`config.mk`:
```
export PLATFORM = ihp-sg13g2
export DESIGN_NAME = hazard_scoreboard
export DESIGN_NICKNAME = d
export VERILOG_FILES = /design/src/rtl/hazard_scoreboard.sv
export SDC_FILE = /design/constraint.sdc
export NUM_CORES = 1
export LEC_CHECK = 0
export ABC_CLOCK_PERIOD_IN_PS = 4000
export BUFFER_PORTS_ARGS = -buffer_cell sg13g2_buf_1
export CAP_MARGIN = 10
export CORE_UTILIZATION = 43
export CTS_BUF_LIST = sg13g2_buf_8
export DETAILED_ROUTE_END_ITERATION = 16
export PLACE_DENSITY = 0.73
export SLEW_MARGIN = 40
export SYNTH_ARGS = -nofsm -noshare
export SYNTH_HDL_FRONTEND = slang
export SYNTH_HIERARCHICAL = 1
export SYNTH_SLANG_ARGS = --single-unit
```
`constraint.sdc`:
```
create_clock -name clk -period 4 [get_ports clk]
set_clock_uncertainty 0.2 [all_clocks]
set_input_delay 0.4 -clock clk [delete_from_list [all_inputs] [get_ports clk]]
set_output_delay 0.4 -clock clk [all_outputs]
set_load 0.005 [all_outputs]
```
`src/rtl/hazard_scoreboard.sv`:
```
// Self-tracking hazard/forwarding scoreboard beside the ID stage.
// Optional perf counters: define HAZARD_PERF_CNT_EN.

module hazard_match #(
    parameter int REG_AW   = 5,
    parameter int DEPTH    = 3,
    parameter int LOAD_LAT = 2
) (
    input  logic [REG_AW-1:0]            src,
    input  logic                         use_src,
    input  logic [DEPTH:1]               slot_v,
    input  logic [DEPTH:1][REG_AW-1:0]   slot_rd,
    input  logic [DEPTH:1]               slot_ld,
    output logic [2:0]                   fwd,
    output logic                         hazard
);
    localparam logic [2:0] LL = 3'(LOAD_LAT);

    logic       hit;
    logic       hit_ld;
    logic [2:0] hit_k;

    // Scan oldest to youngest so the nearest slot overwrites any older match.
    always_comb begin
        hit    = 1'b0;
        hit_ld = 1'b0;
        hit_k  = 3'd0;
        for (int k = DEPTH; k >= 1; k--) begin
            if (use_src && (src != '0) && slot_v[k] && (slot_rd[k] == src)) begin
                hit    = 1'b1;
                hit_ld = slot_ld[k];
                hit_k  = 3'(k);
            end
        end
    end

    assign hazard = hit & hit_ld & (hit_k < LL);
    assign fwd    = (hit && !hazard) ? hit_k : 3'd0;
endmodule

module hazard_scoreboard #(
    parameter int REG_AW      = 5,
    parameter int DEPTH       = 3,
    parameter int LOAD_LAT    = 2,
    parameter int FLUSH_SLOTS = 1,
    parameter int CNT_W       = 16
) (
    input  logic              clk,
    input  logic              rst_n,
    input  logic              id_valid,
    input  logic [REG_AW-1:0] id_rs,
    input  logic [REG_AW-1:0] id_rt,
    input  logic              id_use_rs,
    input  logic              id_use_rt,
    input  logic [REG_AW-1:0] id_rd,
    input  logic              id_reg_write,
    input  logic              id_is_load,
    input  logic              branch_taken,
    input  logic              jump_id,
    output logic              stall,
    output logic              id_ex_bubble,
    output logic              if_flush,
    output logic [2:0]        forward_a,
    output logic [2:0]        forward_b,
    output logic [CNT_W-1:0]  stall_count,
    output logic [CNT_W-1:0]  flush_count
);
    logic [DEPTH:1]             slot_v;
    logic [DEPTH:1]             slot_ld;
    logic [DEPTH:1][REG_AW-1:0] slot_rd;

    logic [1:0][REG_AW-1:0] op_src;
    logic [1:0]             op_use;
    logic [1:0]             op_hz;
    logic [1:0][2:0]        op_fwd;

    logic       raw_stall;
    logic       redirect;
    logic       new_v;
    logic [1:0] flush_cnt;

    assign op_src = {id_rt, id_rs};
    assign op_use = {id_use_rt, id_use_rs};

    for (genvar i = 0; i < 2; i++) begin : g_op
        hazard_match #(
            .REG_AW   (REG_AW),
            .DEPTH    (DEPTH),
            .LOAD_LAT (LOAD_LAT)
        ) u_match (
            .src     (op_src[i]),
            .use_src (op_use[i]),
            .slot_v  (slot_v),
            .slot_rd (slot_rd),
            .slot_ld (slot_ld),
            .fwd     (op_fwd[i]),
            .hazard  (op_hz[i])
        );
    end

    assign forward_a    = op_fwd[0];
    assign forward_b    = op_fwd[1];
    assign raw_stall    = id_valid & (|op_hz);
    assign id_ex_bubble = raw_stall | branch_taken;
    assign stall        = raw_stall & ~branch_taken;
    // A jump held by a load-use stall is re-presented later, so it is not an event yet.
    assign redirect     = branch_taken | (jump_id & ~raw_stall);
    assign if_flush     = redirect | (flush_cnt != 2'd0);
    assign new_v        = id_valid & id_reg_write & (id_rd != '0) & ~id_ex_bubble;

    always_ff @(posedge clk or negedge rst_n) begin
        if (!rst_n) begin
            slot_v    <= '0;
            slot_ld   <= '0;
            slot_rd   <= '0;
            flush_cnt <= 2'd0;
        end else begin
            slot_v  <= {slot_v[DEPTH-1:1], new_v};
            slot_ld <= {slot_ld[DEPTH-1:1], id_is_load};
            slot_rd <= {slot_rd[DEPTH-1:1], id_rd};
            if (redirect)
                flush_cnt <= 2'(FLUSH_SLOTS - 1);
            else if (flush_cnt != 2'd0)
                flush_cnt <= flush_cnt - 2'd1;
        end
    end

`ifdef HAZARD_PERF_CNT_EN
    always_ff @(posedge clk or negedge rst_n) begin
        if (!rst_n) begin
            stall_count <= '0;
            flush_count <= '0;
        end else begin
            if (stall && (stall_count != '1))
                stall_count <= stall_count + 1'b1;
            if (redirect && (flush_count != '1))
                flush_count <= flush_count + 1'b1;
        end
    end
`else
    assign stall_count = '0;
    assign flush_count = '0;
`endif
endmodule

```
==> flow_metrics.tcl, run 1 <==
set metrics [dict create \
    ios 65 \
    power_leakage_nw 155 \
    port_buffers 30 \
    rsz0062_at_grt "false" \
    clk_pin_slew_ps 30 \
    fin_cells 177 \
    track_usage 0.0556 \
    fmax_mhz 425 \
    irDropWorstVdd_uv 2890 \
    cp_cell_sequence "buf_1 > xor2_1 > nor4_2 > nand3_1 > nor4_1 > o21ai_1 > a21o_1 > nand3b_1 > buf_1" \
    cts_buffers 5 \
    num_vias 929 \
    cp_max_fo 4 \
    placed_cell_area_um2 2450 \
    wirelength_metal2_mm 2.51 \
    ctsHoldBuffers 0 \
    post_synth.cell_area_avg_um2 16.0 \
    htree_levels 2 \
    fp.dieW_um 107 \
    clkSinkCount 21 \
    hp-class "reg -> reg" \
    cts_buffer_depth 2 \
    die_area_um2 11500 \
    endpoint_kind "output port" \
    clk_latency_ps 140 \
    viasPerCell 5.25 \
    core_um2 4870 \
    ys.warnings.count 5 \
    grt-ovfl-total 0 \
    die_height_um 107 \
    fp-row-count 18 \
    setup_viol 0 \
    final_util 0.531 \
    crit_type "in -> out" \
    wl_per_cell_um 25.1 \
    wl_metal3_mm 1.87 \
    cts_resized 0 \
    syn_inst 140 \
    drt_iter0_drc 53 \
    dp_hpwl_mm 3.83 \
    maxCapViolations 0 \
    drv_fanout 0 \
    drc 0 \
    syn_to_final_growth_pct 15.4 \
    max_stage_delay_ps 240 \
    antenna_left 0 \
    worst_hold_slack_ps 13.9 \
    dp.cells 169 \
    drive_above_1_share 0.0508 \
    wirelength_mm 4.44 \
    fin_crit_sh 0.588 \
    critPathArrivalTime_ps 1750 \
    routabilityCongestion 0.566 \
    wl_metal4_um 65 \
    final_hold_viol_count 0 \
    grt_pass1_wl_mm 6.72 \
    fin_setup_tns_ps 0 \
    slew_headroom 0.902 \
    postCtsSetupBuffers 0 \
    first_global_vias 962 \
    worstPathRequired_ps 3400 \
    cts_tree "done" \
    tightest_slew_ps 245 \
    nNetsFinal 200 \
    design_area_um2 2590 \
    grt_max_degree 9 \
    fin_ws_ps 1650 \
    startpoint_type "input pin" \
    period_minus_slack_ps 2350 \
    crit_top_cell "buf_1" \
    slowest_stage "nor4_1" \
    place_ws_ps 1660 \
    totalPowerFinal_uw 484 \
    nWellTaps 0 \
    drt_pass1_iterations 4 \
    cts_root_buf "buf_8" \
    antennaDiodeCount 0 \
    synthesis.area_um2 2240 \
    antenna_found_initial 0 \
    p_per_area_nw_per_um2 187 \
    drv_slew 0 \
    start_util 0.460 \
    status "finished clean" \
]
-- path summary, 6_finish.rpt --
| kind | start | endpoint | slack (ps) | cells after the start |
|---|---|---|---|---|
| min in group asynchronous | rst_n | slot_ld[1] | 360 | 1 |
| max reg2reg | slot_rd[0] | flush_cnt[1] | 2350 | 7 |
| min reg2reg | slot_v[1] | slot_v[2] | 10 | 0 |
| max | id_rs[0] | if_flush | 1650 | 9 |
| min | slot_v[1] | slot_v[2] | 10 | 0 |
| max in group asynchronous | rst_n | slot_rd[10] | 2940 | 2 |
-- worst max-delay path: cells and delay by family --
| family | cells | cell delay [ps] |
|---|---|---|
| and+or+nand+nor | 4 | 700 |
| AOI/OAI and AO/OA | 2 | 320 |
| buffers and inverters | 2 | 200 |
| xor gates and xnor gates | 1 | 140 |
-- state kept, by name, summed over array words and instances, names as in the netlist --
name / cells
flush_cnt: 2
slot_rd: 15
slot_v: 3
slot_ld: 1
-- placed cells by master (no fill, tap or decap), types with 2 or more instances in the layout --
cell type,count
tielo,34
buf_1,32
xor2_1,24
dfrbpq_1,21
inv_1,12
nor4_1,7
xnor2_1,6
nand3_1,6
nand2_1,5
buf_8,5
nor4_2,4
nor2_1,3
nor3_1,3
o21ai_1,3
nand4_1,3
a21oi_1,3
nor2b_1,2
and3_1,2
-- report_power, final --
part           internal [mW]  total (mW)  switching (mW)
Combinational         0.0165      0.0410          0.0244
Sequential             0.288       0.293         0.00503
Clock                 0.0943       0.150          0.0558
Total                  0.399       0.484          0.0852
-- final cells by class --
type,count,area (µm²)
Inverter,9,49.0
Fill cell,270,2280
Clock inverter,3,16.3
Timing Repair Buffer,32,232
Clock buffer,5,118
Tie cell,34,247
Multi-Input combinational cell,73,895
Sequential cell,21,1030
-- metal layers --
layer   track usage  vias to the layer above  part of all wire
Metal1            -                      487                 -
Metal2        0.157                      424              0.56
Metal3       0.0753                       18              0.42
Metal4            0                        0             0.015
Metal5            0                        -                 0
(Power assumes the default switching activity.)
==> inputs of run 2 (changes only) <==
--- a/config.mk
+++ b/config.mk
@@ -5,13 +5,13 @@
 export SDC_FILE = /design/constraint.sdc
 export NUM_CORES = 1
 export LEC_CHECK = 0
-export ABC_CLOCK_PERIOD_IN_PS = 4000
+export ABC_CLOCK_PERIOD_IN_PS = 1900
 export BUFFER_PORTS_ARGS = -buffer_cell sg13g2_buf_1
 export CAP_MARGIN = 10
 export CORE_UTILIZATION = 43
 export CTS_BUF_LIST = sg13g2_buf_8
 export DETAILED_ROUTE_END_ITERATION = 16
-export PLACE_DENSITY = 0.73
+export PLACE_DENSITY = 0.76
 export SLEW_MARGIN = 40
 export SYNTH_ARGS = -nofsm -noshare
 export SYNTH_HDL_FRONTEND = slang
==> constraint.sdc (replaced) <==
create_clock -name clk -period 1.9 [get_ports clk]
set_clock_uncertainty 0.2 [all_clocks]
set_input_delay 0.19 -clock clk [delete_from_list [all_inputs] [get_ports clk]]
set_output_delay 0.19 -clock clk [all_outputs]
set_load 0.005 [all_outputs]
==> flow_metrics.tcl, run 2 (synthesis results as in run 1) <==
set metrics [dict create \
    largest_reg_flops 15 \
    hp-class "in -> reg" \
    power_leakage_nw 147 \
    fin_setup_tns_ps 0 \
    crit_top_cell "nor4_2" \
    layout_common_cells "tielo (34), buf_1 (34), xor2_1 (24), dfrbpq_1 (20), inv_1 (12)" \
    seqCellArea_um2 1030 \
    cp_max_fo 3 \
    routabilityCongestion 0.537 \
    die_height_um 107 \
    irDropWorstVdd_uv 4270 \
    worstPathRequired_ps 1510 \
    reg2reg_to "flush_cnt[1]" \
    worst_hold_slack_ps 11.5 \
    r2r.worst_path.cells 8 \
    whs_path_depth 3 \
    slowest_stage "dfrbpq_1" \
    setup_viol 0 \
    fp-row-count 18 \
    endpoint_kind "output port" \
    reg2reg_from "slot_rd[4]" \
    grt_max_degree 9 \
    reg_top3 "slot_rd: 15 flops, slot_v: 3 flops, flush_cnt: 2 flops" \
    rrSetupSlack_ps 370 \
    final_hold_viol_count 0 \
    syn_to_final_growth_pct 21.9 \
    tightest_slew_ps 238 \
    track_usage 0.0583 \
    p_per_area_nw_per_um2 378 \
    drt_pass1_iterations 4 \
    port_buffers 30 \
    fmax_mhz 568 \
    grt_pass1_wl_mm 7.02 \
    clk_pin_slew_ps 30 \
    die_area_um2 11500 \
    max_stage_delay_ps 200 \
    hp-start "id_reg_write" \
    wl_per_cell_um 24.6 \
    maxCapViolations 0 \
    drv_slew 0 \
    nFillCells 267 \
    crit_start "slot_rd[4]" \
    drt_iter0_drc 34 \
    num_vias 962 \
    ios 65 \
    antennaDiodeCount 0 \
    multi_input_area_um2 916 \
    antenna_found_initial 0 \
    grt-ovfl-total 0 \
    startpoint_type "flip-flop" \
    holdPathEnd "slot_v[1]" \
    cp_cell_sequence "xor2_1 > nor4_2 > nand3_1 > nor4_2 > o21ai_1 > a21o_1 > nand3b_1 > buf_2" \
    regMostFlops "slot_rd" \
    crit_family "simple AND/OR/NAND/NOR gates" \
    antenna_left 0 \
    htree_levels 2 \
    core_um2 4870 \
    cts_tree "done" \
    fin_crit_sh 0.927 \
    cts_buffer_depth 2 \
    nWellTaps 0 \
    rsz0062_at_grt "false" \
    clk_latency_ps 140 \
    fp.dieW_um 107 \
    cts_root_buf "buf_8" \
    crit_buf_inv 1 \
    drc 0 \
    drive_above_1_share 0.0699 \
    crit_type "reg -> out" \
    status "finished clean" \
    slew_headroom 0.905 \
    period_minus_slack_ps 1760 \
    wirelength_mm 4.57 \
    critPathArrivalTime_ps 1370 \
    clkSinkCount 21 \
    cts_buffers 5 \
    viasPerCell 5.17 \
    dp_hpwl_mm 3.80 \
    start_util 0.460 \
    drv_fanout 0 \
    first_global_vias 1023 \
    nNetsFinal 209 \
]
## run 2: power by group
part / switching [mW] / internal [mW] / total [mW]
sequential: 0.0105 / 0.607 / 0.617
combinational: 0.0529 / 0.0420 / 0.0949
clock: 0.121 / 0.199 / 0.320
total: 0.184 / 0.847 / 1.03
## run 2: layer usage
layer,part of all wire,wire length [µm],global-route usage
Metal2,0.58,2640,0.162
Metal3,0.40,1830,0.0811
Metal4,0.022,99,0
Metal5,0,0,0
## run 2: worst max-delay path by stage
| stage | end | slack [ps] | cells past startpoint |
|---|---|---|---|
| 2_1_floorplan | if_flush | 410 | 7 |
| 3_3_place_gp | if_flush | 120 | 9 |
| 3_5_place_dp | if_flush | 70 | 9 |
| 4_1_cts | if_flush | 40 | 8 |
| 5_1_grt | if_flush | 9 | 8 |
| 6_report | if_flush | 140 | 8 |
## run 2: stage by stage
step	std cells	power (mW)	utilization	cell area [µm²]	worst slack (ps)
2_1_floorplan	171	0.681	-	2470	406
3_3_place_gp	171	0.700	0.507	2470	125
3_5_place_dp	171	0.703	0.507	2470	74.5
4_1_cts	185	1.03	0.554	2700	37.0
5_1_grt	186	1.07	0.561	2730	9.33
6_report	186	1.03	0.561	2730	138
## run 2: repair_timing
action                     CTS  global route
hold buffers                 6             0
setup endpoints to repair    0             1
resized for setup            0             4
hold endpoints to repair     6             0
setup buffers                0             1
## run 2: cell type report
| class | count | area share |
|---|---|---|
| flip-flops and latches | 21 | 0.377 |
| multi-input cells | 73 | 0.336 |
| repair buffers | 41 | 0.130 |
| tie cells | 34 | 0.0904 |
| clock buffers | 5 | 0.0432 |
| inverters | 9 | 0.0179 |
| clock inverters | 3 | 0.00598 |
## run 2: worst register-to-register path, stage by stage, from the launching register on
cell	delay, ps
dfrbpq_1	200
xor2_1	110
nor4_2	170
nand3_1	150
nor4_2	150
o21ai_1	120
a21o_1	130
buf_1	80
nor3_1	80
==> inputs of run 3 (changes only) <==
--- a/config.mk
+++ b/config.mk
@@ -11,7 +11,7 @@
 export CORE_UTILIZATION = 43
 export CTS_BUF_LIST = sg13g2_buf_8
 export DETAILED_ROUTE_END_ITERATION = 16
-export PLACE_DENSITY = 0.76
+export PLACE_DENSITY = 0.72
 export SLEW_MARGIN = 40
 export SYNTH_ARGS = -nofsm -noshare
 export SYNTH_HDL_FRONTEND = slang
==> flow_metrics.tcl, run 3 (synthesis results as in run 1) <==
set metrics [dict create \
    cp_max_fo 3 \
    p_per_area_nw_per_um2 377 \
    antenna_found_initial 0 \
    fp.dieW_um 107 \
    crit_type "reg -> out" \
    drt_iter0_drc 21 \
    status "finished clean" \
    placed_cell_area_um2 2470 \
    hp-class "in -> reg" \
    switching_share 0.174 \
    rsz0062_at_grt "true" \
    clk_pin_slew_ps 30 \
    grt_pass1_wl_mm 6.89 \
    multi_input_area_um2 916 \
    drv_fanout 0 \
    fin_setup_tns_ps 0 \
    pwr-share-seq 0.602 \
    first_global_vias 1011 \
    layout_common_cells "tielo (34), buf_1 (33), xor2_1 (24), dfrbpq_1 (19), inv_1 (12)" \
    totalPowerFinal_mw 1.03 \
    syn_to_final_growth_pct 21.6 \
    grt_max_degree 9 \
    final_common_cell "tielo" \
    start_util 0.460 \
    nWellTaps 0 \
    track_usage 0.0565 \
    cts_root_buf "buf_8" \
    crit_top_cell "nor4_2" \
    nFillCells 261 \
    fin_crit_sh 0.969 \
    period_minus_slack_ps 1840 \
    power_leakage_nw 148 \
    drv_slew 0 \
    grt-ovfl-total 0 \
    htree_levels 2 \
    p_clk_frac 0.305 \
    core_um2 4870 \
    max_stage_delay_ps 200 \
    routabilityCongestion 0.585 \
    slowest_stage "dfrbpq_1" \
    crit_buf_inv 1 \
    maxCapViolations 0 \
    final_hold_viol_count 0 \
    drc 0 \
    clk_latency_ps 140 \
    design_area_um2 2730 \
    critPathArrivalTime_ps 1450 \
    num_vias 948 \
    reg_top3 "slot_rd: 15 flops, slot_v: 3 flops, flush_cnt: 2 flops" \
    fin_ws_ps 58.2 \
    viasPerCell 5.12 \
    tightest_slew_ps 226 \
    fmax_mhz 543 \
    cts_buffers 5 \
    combPwrFrac 0.094 \
    dp.cells 171 \
    largest_reg_flops 15 \
    wirelength_mm 4.56 \
    seqCellArea_um2 1030 \
    antenna_left 0 \
    die_area_um2 11500 \
    port_buffers 30 \
    slew_headroom 0.910 \
    power.net_switching_uw 179 \
    die_height_um 107 \
    dp_hpwl_mm 3.78 \
    crit_family "simple AND/OR/NAND/NOR gates" \
    fin_cells 185 \
    setup_viol 0 \
    wl_per_cell_um 24.6 \
    ios 65 \
    cts_tree "done" \
    worstPathRequired_ps 1510 \
    irDropWorstVdd_uv 2700 \
    antennaDiodeCount 0 \
    nNetsFinal 208 \
    cts_buffer_depth 2 \
    clkSinkCount 21 \
    fp-row-count 18 \
    drive_above_1_share 0.0757 \
    startpoint_type "flip-flop" \
    place_ws_ps 75.1 \
    cp_cell_sequence "xor2_1 > nor4_2 > nand3_1 > nor4_2 > o21ai_1 > a21o_1 > nand3b_1 > buf_2" \
    intPower_uw 847 \
    regMostFlops "slot_rd" \
    endpoint_kind "output port" \
    drt_pass1_iterations 4 \
]
==> run 3: changes by cell type in the layout (fill, tap and decap cells not counted) <==
cell	change
buf_1	-1
dfrbpq_1	-1
dfrbpq_2	+1
==> run 3: worst paths after layout <==
check                             start      endpoint  slack [ps]  cells past startpoint
max in group asynchronous         rst_n   slot_rd[11]        1050                      2
min in group asynchronous         rst_n    slot_rd[7]         160                      1
hold reg to reg               slot_v[1]     slot_v[2]          20                      0
setup / recovery             slot_rd[4]      if_flush          60                      8
hold / removal             id_reg_write     slot_v[1]          20                      3
setup reg to reg             slot_rd[4]  flush_cnt[0]         420                      7
==> run 3: per-stage QoR <==
step | utilization | hold WS (ps)
after floorplan | - | 2.65
after global placement | 0.507 | 10.1
after detailed placement | 0.507 | 12.4
after CTS | 0.554 | 12.7
after global routing | 0.560 | 13.2
final | 0.560 | 16.3
==> run 3: layout make-up <==
type / count / area share
clock buffers: 5 / 0.0433
clock inverters: 3 / 0.00599
inverters: 9 / 0.0180
multi-input cells: 73 / 0.336
flip-flops and latches: 21 / 0.379
tie cells: 34 / 0.0905
repair buffers: 40 / 0.127
==> run 3: power by group through the flow <==
stage	combinational [mW]	sequential (mW)	clock [mW]
6_report	0.0960	0.618	0.313
5_1_grt	0.107	0.619	0.339
3_3_place_gp	0.0800	0.621	0
2_1_floorplan	0.0622	0.618	0
3_5_place_dp	0.0827	0.621	0
4_1_cts	0.0906	0.617	0.317
==> run 3: per-layer routing <==
| layer | up-vias | routed length [µm] | GRT usage |
|---|---|---|---|
| Metal1 | 499 | - | - |
| Metal2 | 439 | 2660 | 0.153 |
| Metal4 | 0 | 26 | 0.00128 |
| Metal5 | - | 0 | 0 |
| Metal3 | 10 | 1870 | 0.0808 |
==> run 3: what timing repair did <==
action                                  in CTS  in global routing
hold buffers                                 6                  0
endpoints found under the hold margin        6                  0
gates resized for setup                      0                  5
setup buffers                                0                  0
endpoints found under the setup margin       0                  1
==> run 3: tightest hold or removal path, stage by stage <==
cell and delay (ps):
buf_1 50, nand4_1 50, a21oi_1 30
